File: src/rtl/iterative_mdu.sv
// Iterative RV32M/RV64M multiply-divide unit.
// Radix-2 shift-add multiply and restoring divide, one bit per clock, with a
// valid/ready handshake on both sides. Divide-by-zero and signed overflow
// bypass the iteration loop.
// Optional feature: define MDU_REUSE_EN to keep the last divide result in a
// tag so that a matching DIV/REM (or DIVU/REMU) pair skips the iteration loop.
module iterative_mdu #(
  parameter int XLEN = 32
) (
  input  logic            clock_in,
  input  logic            reset_in,
  input  logic            valid_in,
  output logic            ready_out,
  input  logic [XLEN-1:0] a_data_in,
  input  logic [XLEN-1:0] b_data_in,
  input  logic [2:0]      uop_in,
  output logic            valid_out,
  input  logic            ready_in,
  output logic [XLEN-1:0] result_out
);

  localparam int CW = $clog2(XLEN);
  localparam logic [CW-1:0]   LAST    = CW'(XLEN - 1);
  localparam logic [XLEN-1:0] MIN_NEG = {1'b1, {(XLEN-1){1'b0}}};

  typedef enum logic [1:0] {IDLE, BUSY, DONE} state_t;

  state_t              state_q, state_d;
  logic [2*XLEN-1:0]   acc_q;
  logic [XLEN-1:0]     b_mag_q;
  logic [XLEN-1:0]     result_q;
  logic [2:0]          uop_q;
  logic                neg_q;
  logic                valid_q;
  logic [CW-1:0]       count_q;

  // Operand decode at the acceptance edge: signedness, magnitudes, bypasses.
  logic            signed_a, signed_b, sa, sb, neg_in;
  logic [XLEN-1:0] a_mag, b_mag;
  logic            div_by_zero, div_ovf, special, reuse_hit;
  logic [2*XLEN-1:0] reuse_acc;

  assign signed_a    = (uop_in != 3'd3) && !(uop_in[2] && uop_in[0]);
  assign signed_b    = (uop_in != 3'd2) && (uop_in != 3'd3) && !(uop_in[2] && uop_in[0]);
  assign sa          = signed_a & a_data_in[XLEN-1];
  assign sb          = signed_b & b_data_in[XLEN-1];
  assign a_mag       = sa ? -a_data_in : a_data_in;
  assign b_mag       = sb ? -b_data_in : b_data_in;
  // Remainder takes the dividend's sign; products and quotients take sa^sb.
  assign neg_in      = (uop_in[2] && uop_in[1]) ? sa : (sa ^ sb);
  assign div_by_zero = uop_in[2] && (b_data_in == '0);
  assign div_ovf     = uop_in[2] && !uop_in[0] && (a_data_in == MIN_NEG) && (b_data_in == '1);
  assign special     = div_by_zero | div_ovf;

`ifdef MDU_REUSE_EN
  logic            tag_valid_q, tag_signed_q;
  logic [XLEN-1:0] tag_a_q, tag_b_q, tag_quo_q, tag_rem_q;
  logic [XLEN-1:0] a_raw_q, b_raw_q;

  assign reuse_hit = uop_in[2] && tag_valid_q && (a_data_in == tag_a_q) &&
                     (b_data_in == tag_b_q) && (tag_signed_q == !uop_in[0]);
  assign reuse_acc = {tag_rem_q, tag_quo_q};
`else
  assign reuse_hit = 1'b0;
  assign reuse_acc = '0;
`endif

  // One iteration step of each algorithm on the {hi, lo} accumulator.
  logic [XLEN:0]     mul_sum, div_trial;
  logic [2*XLEN-1:0] mul_next, div_next;

  assign mul_sum   = {1'b0, acc_q[2*XLEN-1:XLEN]} + (acc_q[0] ? {1'b0, b_mag_q} : '0);
  assign mul_next  = {mul_sum, acc_q[XLEN-1:1]};
  assign div_trial = acc_q[2*XLEN-1:XLEN-1] - {1'b0, b_mag_q};
  assign div_next  = div_trial[XLEN] ? {acc_q[2*XLEN-2:0], 1'b0}
                                     : {div_trial[XLEN-1:0], acc_q[XLEN-2:0], 1'b1};

  // Final sign correction and half selection.
  logic [2*XLEN-1:0] prod;
  logic [XLEN-1:0]   mul_res, div_mag, div_res, fin_res;

  assign prod    = neg_q ? -acc_q : acc_q;
  assign mul_res = (uop_q == 3'd0) ? prod[XLEN-1:0] : prod[2*XLEN-1:XLEN];
  assign div_mag = uop_q[1] ? acc_q[2*XLEN-1:XLEN] : acc_q[XLEN-1:0];
  assign div_res = neg_q ? -div_mag : div_mag;
  assign fin_res = uop_q[2] ? div_res : mul_res;

  assign ready_out  = (state_q == IDLE);
  assign valid_out  = valid_q;
  assign result_out = result_q;

  // State register.
  always_ff @(posedge clock_in) begin
    if (reset_in) state_q <= IDLE;
    else          state_q <= state_d;
  end

  // Next-state logic; bypassed ops go straight to DONE.
  always_comb begin
    state_d = state_q;
    case (state_q)
      IDLE: if (valid_in) state_d = (special || reuse_hit) ? DONE : BUSY;
      BUSY: if (count_q == LAST) state_d = DONE;
      DONE: if (valid_q && ready_in) state_d = IDLE;
      default: state_d = IDLE;
    endcase
  end

  // Datapath: load on accept, iterate in BUSY, publish result on first DONE edge.
  always_ff @(posedge clock_in) begin
    if (reset_in) begin
      acc_q    <= '0;
      b_mag_q  <= '0;
      uop_q    <= '0;
      neg_q    <= 1'b0;
      count_q  <= '0;
      result_q <= '0;
      valid_q  <= 1'b0;
    end else begin
      case (state_q)
        IDLE: if (valid_in) begin
          uop_q   <= uop_in;
          b_mag_q <= b_mag;
          count_q <= '0;
          // Bypass results are preloaded as already-corrected accumulator values.
          if (div_by_zero) begin
            acc_q <= {a_data_in, {XLEN{1'b1}}};
            neg_q <= 1'b0;
          end else if (div_ovf) begin
            acc_q <= {{XLEN{1'b0}}, a_data_in};
            neg_q <= 1'b0;
          end else if (reuse_hit) begin
            acc_q <= reuse_acc;
            neg_q <= neg_in;
          end else begin
            acc_q <= {{XLEN{1'b0}}, a_mag};
            neg_q <= neg_in;
          end
        end
        BUSY: begin
          acc_q   <= uop_q[2] ? div_next : mul_next;
          count_q <= (count_q == LAST) ? '0 : count_q + CW'(1);
        end
        DONE: begin
          if (!valid_q) begin
            result_q <= fin_res;
            valid_q  <= 1'b1;
          end else if (ready_in) begin
            valid_q  <= 1'b0;
          end
        end
        default: ;
      endcase
    end
  end

`ifdef MDU_REUSE_EN
  // Reuse tag: capture raw operands on accept, record each divide that finishes BUSY.
  always_ff @(posedge clock_in) begin
    if (reset_in) begin
      tag_valid_q  <= 1'b0;
      tag_signed_q <= 1'b0;
      tag_a_q      <= '0;
      tag_b_q      <= '0;
      tag_quo_q    <= '0;
      tag_rem_q    <= '0;
      a_raw_q      <= '0;
      b_raw_q      <= '0;
    end else begin
      if (state_q == IDLE && valid_in) begin
        a_raw_q <= a_data_in;
        b_raw_q <= b_data_in;
      end
      if (state_q == BUSY && count_q == LAST && uop_q[2]) begin
        tag_valid_q  <= 1'b1;
        tag_signed_q <= !uop_q[0];
        tag_a_q      <= a_raw_q;
        tag_b_q      <= b_raw_q;
        tag_quo_q    <= div_next[XLEN-1:0];
        tag_rem_q    <= div_next[2*XLEN-1:XLEN];
      end
    end
  end
`endif

endmodule

File: config.mk
export PLATFORM = asap7
export DESIGN_NAME = iterative_mdu
export DESIGN_NICKNAME = d
export VERILOG_FILES = /design/src/rtl/iterative_mdu.sv
export SDC_FILE = /design/constraint.sdc
export NUM_CORES = 1
export LEC_CHECK = 0
export CORE_ASPECT_RATIO = 0.8
export CORE_UTILIZATION = 48
export CORNER = WC
export DETAILED_ROUTE_END_ITERATION = 12
export DONT_BUFFER_PORTS = 1
export PLACE_DENSITY = 0.65
export SLEW_MARGIN = 20
export SYNTH_ARGS = -nofsm -noshare
export SYNTH_HDL_FRONTEND = slang
export SYNTH_SLANG_ARGS = --single-unit
export TNS_END_PERCENT = 30
File: constraint.sdc
# times in ps, capacitances in fF
create_clock -name clock_in -period 1160 [get_ports clock_in]
set_input_delay 116 -clock clock_in [delete_from_list [all_inputs] [get_ports clock_in]]
set_output_delay 116 -clock clock_in [all_outputs]
set_load 0.5 [all_outputs]
==> results of run 1 <==
worst reg2reg max path: cells and delay by family, from the launching register on:
| kind | cells | stage delay, ps |
|---|---|---|
| DFF | 1 | 156 |
| AOI/OAI and AO/OA | 7 | 434 |
| buffers and inverters | 2 | 200 |
| and+or+nand+nor | 2 | 102 |
cell type report:
type / instances / share of cell area
clock buffer: 20 / 0.02139
clock inverter: 12 / 0.005811
inverter: 156 / 0.02443
multi-input combinational: 1978 / 0.7715
sequential: 140 / 0.1444
tap: 201 / 0.02067
timing repair buffer: 43 / 0.01188
sequential cells by signal (all words and copies together) (netlist names):
| register | count |
|---|---|
| acc_q | 64 |
| b_mag_q | 32 |
| count_q | 5 |
| neg_q | 1 |
| result_out | 32 |
| state_q | 2 |
| uop_q | 3 |
| valid_out | 1 |
power groups by stage:
stage / Clock, W / Combinational [W] / Sequential [W]
after floorplan: 0 / 0.000296 / 0.000139
after global placement: 0 / 0.000304 / 0.000157
after detailed placement: 0 / 0.000305 / 0.000157
after CTS: 0.000156 / 0.000307 / 0.000154
after global routing: 0.000161 / 0.000321 / 0.000156
final: 0.000155 / 0.000311 / 0.000155
path summary, 6_finish.rpt:
check / startpoint / endpoint / slack [ps]
setup / recovery: acc_q[49] / acc_q[33] / 247
hold / removal: a_data_in[18] / acc_q[50] / 10
hold reg to reg: result_out[15] / result_out[15] / 87
setup reg to reg: acc_q[49] / acc_q[33] / 247
through the flow:
step           instances    util
2_1_floorplan       2549       -
3_3_place_gp        2515  0.4678
3_5_place_dp        2515  0.4678
4_1_cts             2550  0.4813
5_1_grt             2550  0.4813
6_report            2550  0.4813
routing by layer:
metal	up-vias	wire length, um	GRT usage
M1	8598	-	-
M2	13650	3224	0.3455
M3	2126	3936	0.2740
M4	183	1405	0.07113
M5	4	181	0.02362
M6	0	0	0
M7	-	0	0
cells in the final DEF, fill, tap and decap left out, types with 8 or more instances in the layout:
cell type  netlist  layout
OA21x2         136     136
AO22x1          19      19
XNOR2x2        193     193
OA211x2        105     105
NAND3x1         13      13
INVx1          155     151
AO32x1          55      55
OAI21x1         31      31
BUFx2          257      37
OA22x2           8       8
NOR3x1           9       9
NAND2x1        106     106
AND2x2         241     241
AO221x1         53      53
OAI22x1          8       8
OR5x1            8       8
XOR2x2          76      76
AND4x1          72      72
BUFx16f          0      16
AND3x1         109     109
AOI211x1        13      13
DFFHQNx1       140     136
OR4x1           40      40
AOI21x1         49      49
OA31x2           9       9
AND5x1          24      24
AO21x1         307     307
NOR2x1          88      88
MAJx2           27      27
OR3x1           73      73
AO31x2          17      17
OR2x2           65      65
what timing repair did:
action,in CTS,in global routing
resized for setup,0,0
hold buffers,3,0
setup buffers,0,0
endpoints found under the hold margin,6,0
kinds of logic after synthesis:
kind of cell | Yosys count | synth area share
compound gates | 824 | 0.3213
fa+ha+maj | 29 | 0.01377
xor+xnor | 271 | 0.1516
simple gates | 854 | 0.2757
buf+inv | 431 | 0.09534
flops | 140 | 0.1423
==> metrics, run 1 <==
status finished, final reports clean; switching share of power 0.3755; drt wl/cell between 3 and 4 um; DIE AREA between 700 and 800 um2; Top delay family on crit path compound AO/OA/AOI/OAI gates; CTS root buffer BUFx8; Final Net Count 2409; share of post-route cells with drive strength above 1 0.4151; die width between 20 and 30 um; synthesized area per cell ~0.11 um2; cells after synthesis roughly 2.5k; Synth top area share 0.1423; port buffer count 0; worst skew pair latency 123 ps; clock slew at reported path FFs slightly above 20 ps; CP required about 1300 ps; htree depth 4; fin. max-slew vios 0; Post-synth ARST share 0; CP Launch Type register; total gr overflow 0; row count 80; post-route cell area 283.5 um2; leakage power around 3600 nW; CP cell instances INVx1 > OA211x2 > OR3x1 > OA22x2 > AO21x1 > AOI21x1 > AO21x1 > BUFx2 > AND3x1 > OA21x2 > OA211x2; CP max FO 14; Yosys cell types 48; multi-input logic area between 200 and 250 um2; DRC viols 0; clock period minus worst slack around 910 ps; Filler cells approximately 3.2k; first-pass GRT wire length roughly 13 mm; post-DP HPWL about 6.7 mm; HP Class in2reg; Total Power approximately 0.00062 W; CTS sink cnt 140; Die Ht 23.87 um; Mapped Area between 200 and 300 um2; DRT iter0 DRCs between 600 and 700; internal power a little under 0.0004 W; pre-CTS setup slack roughly 270 ps; Placement Cell Area 275.6 um2; clock power share 0.250; WHS Path Cells 2; switching pwr roughly 0.00023 W; vias in the first global route roughly 20k; Seq/Total Area, Yosys 0.1423; antenna cell count 0; CTS tree done; Peak Freq ~1.1 GHz; TritonCTS Buffers 17; ANT nets after route 0; WS Path Type reg2reg; Placer Congestion about 0.65; initial core utilization 0.4871; register area roughly 41 um2; clk_skew between 10 and 15 ps; CP bufs+invs 2; Yosys warnings 1; combinational share of power 0.501; GRT Resource Usage Total 0.1461; crit share post-route 0.7873; Finish-stage setup viols 0; PD cells approximately 2200 nW/um2; wirelength, routed between 8 and 9 mm; area leader, netlist DFFHQNx1; synth top area cells DFFHQNx1 14%, XNOR2x2 11%, AO21x1 9.4%; FF-to-FF path depth 11; Reg power frac 0.249; Net Count, Synth approximately 2.6k; DR pass1 iterations 4; Most used DFF post-synth DFFHQNx1; Fin Hold WS between 9 and 10 ps; Clock Path Buffers 2; area of the core approximately 590 um2; Critical Path Stages 11; final hold vios 0; top cells by count, synth 307 x AO21x1, 257 x BUFx2, 241 x AND2x2, 193 x XNOR2x2, 155 x INVx1; Vias/cell 9.630; Worst path max stage delay between 150 and 200 ps; CP endpoint kind register; Setup TNS Final 0 ps; Synth Register Bits 140; maximum VDD drop approximately 1300 uV; RSZ-0062 raised after global routing false; Worst EP arrival about 1000 ps; Top-Level Pins ~110; Layout area overhead -1.179%; final worst setup slack between 200 and 250 ps; max cap viols 0; Worst Tran Pin Value between 200 and 250 ps; largest net degree at the start of global routing 91; via count 24.56k; Rel. slew slack 0.2191; Worst path slowest cell DFFHQNx1; top-count cell post-synth AO21x1
(Power assumes the default switching activity.)
==> inputs of run 2 (changes only) <==
==> constraint.sdc (replaced) <==
# times in ps, capacitances in fF
create_clock -name clock_in -period 920 [get_ports clock_in]
set_input_delay 92 -clock clock_in [delete_from_list [all_inputs] [get_ports clock_in]]
set_output_delay 92 -clock clock_in [all_outputs]
set_load 0.5 [all_outputs]
==> run 2 against run 1 <==
- utilization rose by 0.54 points
- global-route usage rose by 0.13 points
- register-to-register slack got worse by 130 ps
- maximum frequency rose by 14%
- sequential power rose by 25%
- combinational power rose by 28%
- clock power rose by 35%
- flip-flop and latch count did not move
- worst setup slack got worse by 130 ps
- clock-buffer cell count rose by 5
- power rose by 29%
- clock skew rose by 3.6 ps
==> metrics, run 2 (same netlist as run 1, synthesis figures left out) <==
Reg2Reg Launch Point b_mag_q[0] (was acc_q[49]); Peak Freq 1.251 GHz (was 1.095 GHz); largest net degree at the start of global routing 67 (was 91); final hold vios 0 (unchanged); TritonCTS Buffers 17 (unchanged); crit share post-route 0.8687 (was 0.7873); r2r endpoint acc_q[51] (was acc_q[33]); CTS root buffer BUFx8 (unchanged); port buffer count 0 (unchanged); commonest non-fill, non-tap cell in the layout AO21x1 (unchanged); antenna cell count 0 (unchanged); DRC viols 0 (unchanged); wirelength, routed 8.839 mm (was 8.749 mm); Worst path slowest cell AND3x1 (was DFFHQNx1); Final Net Count 2447 (was 2409); crit path capture acc_q[51] (was acc_q[33]); RSZ-0062 raised after global routing false (unchanged); CP max FO 13 (was 14); Worst EP arrival 892 ps (was 1011 ps); post-DP HPWL 6.794 mm (was 6.705 mm); drt wl/cell 3.418 um (was 3.431 um); Placer Congestion 0.6296 (was 0.6503); htree depth 4 (unchanged); Finish-stage setup viols 0 (unchanged); clock slew at reported path FFs 20 ps (about the same); Worst Tran Pin Value 252.8 ps (was 249.9 ps); fin. max-slew vios 0 (unchanged); register area 40.93 um2 (unchanged); Die Ht 23.87 um (unchanged); most frequent cells in the layout 307 x AO21x1, 241 x AND2x2, 193 x XNOR2x2 (unchanged); vias in the first global route 20.67k (was 20.30k); HP Class in2reg (unchanged); Worst Setup SP b_mag_q[0] (was acc_q[49]); Setup TNS Final 0 ps (unchanged); PD cells 2791 nW/um2 (was 2192 nW/um2); clock period minus worst slack 799.2 ps (was 913.3 ps); status finished, final reports clean (unchanged); FF-to-FF path depth 13 (was 11); ANT nets after route 0 (unchanged); multi-input logic area 218.7 um2 (unchanged); Rel. slew slack 0.2098 (was 0.2191); post-route cell area 286.7 um2 (was 283.5 um2); Largest Register acc_q (unchanged); DR pass1 iterations 4 (unchanged); DRT iter0 DRCs 773 (was 646); CP required 1013 ps (was 1258 ps); worst skew pair latency 125 ps (was 123 ps); DIE AREA 700.1 um2 (unchanged); CP cell instances INVx1 > AND2x2 > FAx1 > INVx1 > MAJx2 > AO211x2 > AOI21x1 > OA21x2 > OAI21x1 > AND3x1 > OA21x2 > AO221x1 > AO32x1 (was INVx1 > OA211x2 > OR3x1 > OA22x2 > AO21x1 > AOI21x1 > AO21x1 > BUFx2 > AND3x1 > OA21x2 > OA211x2); clk_skew 14.34 ps (was 10.79 ps); WS Path Type reg2reg (unchanged); R2R setup slack 121 ps (was 247 ps); Filler cells 3160 (was 3150); row count 80 (unchanged); CP Launch Type register (unchanged); die width 29.33 um (unchanged); Vias/cell 9.519 (was 9.630); Layout area overhead -0.07634% (was -1.179%); CTS tree done (unchanged); total gr overflow 0 (unchanged); GRT Resource Usage Total 0.1474 (was 0.1461); hold path startpoint b_data_in[0] (was a_data_in[18]); Top-Level Pins 105 (unchanged); first-pass GRT wire length 12.70 mm (was 12.55 mm); max FFs per register 64 (unchanged); via count 24.62k (was 24.56k); maximum VDD drop 1287 uV (was 1341 uV); max cap viols 0 (unchanged); Placement Cell Area 277.8 um2 (was 275.6 um2); leakage power 3679 nW (was 3605 nW); CTS sink cnt 140 (unchanged); initial core utilization 0.4871 (unchanged); CP endpoint kind register (unchanged); area of the core 589.0 um2 (unchanged); share of post-route cells with drive strength above 1 0.4239 (was 0.4151); Clock Path Buffers 2 (unchanged); Worst path max stage delay 121 ps (was 156 ps)
run 2: cell types whose count changed in the layout (fill, tap and decap cells not counted), sizes merged:
cell	before	now
BUF	63	106
CKINVDC	2	0
INV	166	161
run 2: critical path, delay by kind of cell (launching register included):
kind / cells / cell delay [ps]
buffers and inverters: 2 / 70
flip-flops: 1 / 101
adder cells (fa/ha/maj): 2 / 81
AO/OA/AOI/OAI: 7 / 355
AND/OR/NAND/NOR: 2 / 162
run 2: power breakdown:
part	internal, W	switching (W)	total [W]
Combinational	0.000207	0.000188	0.000398
Sequential	0.000162	0.0000300	0.000193
Clock	0.000139	0.0000699	0.000209
Total	0.000508	0.000288	0.000800
run 2: how the worst min path moves through the flow:
stage                endpoint  cells past startpoint
2_1_floorplan  result_out[16]                      1
3_3_place_gp    result_out[7]                      1
3_5_place_dp    result_out[7]                      1
4_1_cts             acc_q[40]                      2
5_1_grt            b_mag_q[0]                      1
6_report           b_mag_q[0]                      1
run 2: metal layers:
layer	share of wire	vias up	routed length, um	track usage
M3	0.45	2192	3959	0.2755
M1	-	8672	-	-
M7	0	-	0	0
M2	0.37	13550	3305	0.3536
M4	0.15	197	1360	0.06363
M5	0.023	8	206	0.02755
M6	0.00091	0	8	0
run 2: cell type report:
cell class,instances,area share
clock inverters,5,0.001475
clock buffers,25,0.02604
multi-input cells,1978,0.7629
flip-flops and latches,140,0.1428
well taps,201,0.02045
inverters,156,0.02416
repair buffers,81,0.02217
run 2: timing repair:
item / CTS / global route
hold endpoints to repair: 57 / 0
hold buffers: 12 / 0
setup buffers: 0 / 0
run 2: through the flow:
stage	std cells	hold WS, ps	setup slack [ps]	util	total power, W
6_report	2586	8.457	120.8	0.4867	0.0008001
4_1_cts	2586	4.368	134.7	0.4867	0.0007938
2_1_floorplan	2549	82.47	10.24	-	0.0005471
3_5_place_dp	2544	85.61	127.0	0.4716	0.0005848
5_1_grt	2586	0.7330	105.6	0.4867	0.0008193
3_3_place_gp	2544	87.35	140.5	0.4716	0.0005820
==> inputs of run 3 (changes only) <==
--- a/config.mk
+++ b/config.mk
@@ -10,6 +10,7 @@
 export CORNER = WC
 export DETAILED_ROUTE_END_ITERATION = 12
 export DONT_BUFFER_PORTS = 1
+export MAX_ROUTING_LAYER = M5
 export PLACE_DENSITY = 0.65
 export SLEW_MARGIN = 20
 export SYNTH_ARGS = -nofsm -noshare
==> run 3 against run 2 <==
- maximum frequency fell by 0.31%
- clock skew down 1.5 ps
- global-route usage is 4.4 points higher
- final cell count about the same
- critical endpoint unchanged
- register-to-register slack lost 2 ps
- wire length decreased by 0.18%
- largest power group unchanged
- highest routed layer is now M5
- power is 1.6% higher
- worst hold slack got worse by 1.4 ps
==> metrics, run 3 (same netlist as run 1, synthesis figures left out) <==
status finished, final reports clean (unchanged); area of the core 589.0 um2 (unchanged); drt wl/cell 3.411 um (was 3.418 um); Finish-stage setup viols 0 (unchanged); total gr overflow 0 (unchanged); maximum VDD drop 1380 uV (was 1287 uV); DIE AREA 700.1 um2 (unchanged); first-pass GRT wire length 12.65 mm (was 12.70 mm); Post-CTS Setup Inserts 0 (unchanged); hold bufs inserted after CTS 11 (was 12); worst skew pair latency 124 ps (was 125 ps); antenna cell count 0 (unchanged); post-DP HPWL 6.758 mm (was 6.794 mm); most frequent cells in the layout 307 x AO21x1, 241 x AND2x2, 193 x XNOR2x2 (unchanged); CTS sink cnt 140 (unchanged); Filler cells 3133 (was 3160); WS Path Type reg2reg (unchanged); Setup TNS Final 0 ps (unchanged); die width 29.33 um (unchanged); ANT nets after route 0 (unchanged); Top-Level Pins 105 (unchanged); Vias/cell 9.562 (was 9.519); register area 40.93 um2 (unchanged); largest net degree at the start of global routing 67 (unchanged); Rel. slew slack 0.2490 (was 0.2098); Placer Congestion 0.7109 (was 0.6296); final core occ 0.4883 (was 0.4867); share of post-route cells with drive strength above 1 0.4241 (was 0.4239); row count 80 (unchanged); Worst EP arrival 895 ps (was 892 ps); DR pass1 iterations 4 (unchanged); Layout area overhead 0.2590% (was -0.07634%); Worst Tran Pin Value 240.3 ps (was 252.8 ps); CP endpoint kind register (unchanged); htree depth 4 (unchanged); via count 24.74k (was 24.62k); crit share post-route 0.8713 (was 0.8687); CP Launch Type register (unchanged); HP Class in2reg (unchanged); Peak Freq 1.247 GHz (was 1.251 GHz); initial core utilization 0.4871 (unchanged); CTS root buffer BUFx8 (unchanged); Die Ht 23.87 um (unchanged); CP required 1013 ps (about the same); leakage power 3710 nW (was 3679 nW); Clock Path Buffers 2 (unchanged); clock slew at reported path FFs 19 ps (was 20 ps); clock period minus worst slack 801.6 ps (was 799.2 ps); TritonCTS Buffers 17 (unchanged); post-route cell area 287.6 um2 (was 286.7 um2); vias in the first global route 20.69k (was 20.67k); Placement Cell Area 277.8 um2 (unchanged); CP max FO 13 (unchanged); clk_skew 12.83 ps (was 14.34 ps); Inst Count DP 2544 (unchanged); Largest Register acc_q (unchanged); Final Net Count 2448 (was 2447); final hold vios 0 (unchanged); CTS tree done (unchanged); port buffer count 0 (unchanged); RSZ-0062 raised after global routing false (unchanged); GRT Resource Usage Total 0.1914 (was 0.1474); fin. max-slew vios 0 (unchanged); DRC viols 0 (unchanged); commonest non-fill, non-tap cell in the layout AO21x1 (unchanged); wirelength, routed 8.823 mm (was 8.839 mm); PD cells 2825 nW/um2 (was 2791 nW/um2); DRT iter0 DRCs 659 (was 773); max FFs per register 64 (unchanged); multi-input logic area 218.7 um2 (unchanged); max cap viols 0 (unchanged); fin cells 2587 (was 2586)
run 3: per-layer routing:
| metal | global-route usage | share of wire | routed length, um |
|---|---|---|---|
| M7 | - | 0 | 0 |
| M6 | - | 0 | 0 |
| M5 | 0.02628 | 0.022 | 198 |
| M4 | 0.06346 | 0.15 | 1348 |
| M3 | 0.2792 | 0.45 | 3984 |
| M2 | 0.3485 | 0.37 | 3292 |
run 3: final cells by class:
cell class | instances | share of cell area
Sequential cell | 140 | 0.1423
Tap cell | 201 | 0.02038
Inverter | 156 | 0.02408
Clock inverter | 4 | 0.001166
Timing Repair Buffer | 82 | 0.02387
Multi-Input combinational cell | 1978 | 0.7604
Clock buffer | 26 | 0.02783
run 3: per-stage QoR:
step	setup slack, ps	hold WS [ps]	power [W]
final	118.4	7.065	0.0008127
after global routing	109.6	1.001	0.0008317
after CTS	136.9	2.907	0.0008042
after detailed placement	127.8	85.84	0.0005842
after global placement	140.3	87.31	0.0005821
after floorplan	10.24	82.47	0.0005471
run 3: power by group:
part / internal [W] / switching, W / leakage [nW]
logic: 0.000208 / 0.000189 / 3150
clock network: 0.000149 / 0.0000709 / 180
registers: 0.000162 / 0.0000299 / 382
run 3: worst paths after layout:
path / from / to / slack (ps) / cells after the start
setup reg to reg: b_mag_q[0] / acc_q[51] / 118 / 13
hold reg to reg: result_out[15] / result_out[15] / 86 / 1
hold / removal: b_data_in[0] / b_mag_q[0] / 7 / 1
setup / recovery: b_mag_q[0] / acc_q[51] / 118 / 13
run 3: critical path, cell delays in order (launching register included):
cell      delay (ps)
DFFHQNx1         100
INVx1             41
AND2x2            40
FAx1              33
INVx1             29
MAJx2             46
AO211x2           54
AOI21x1           21
OA21x2            57
OAI21x1           66
AND3x1           121
OA21x2            76
AO221x1           48
AO32x1            35
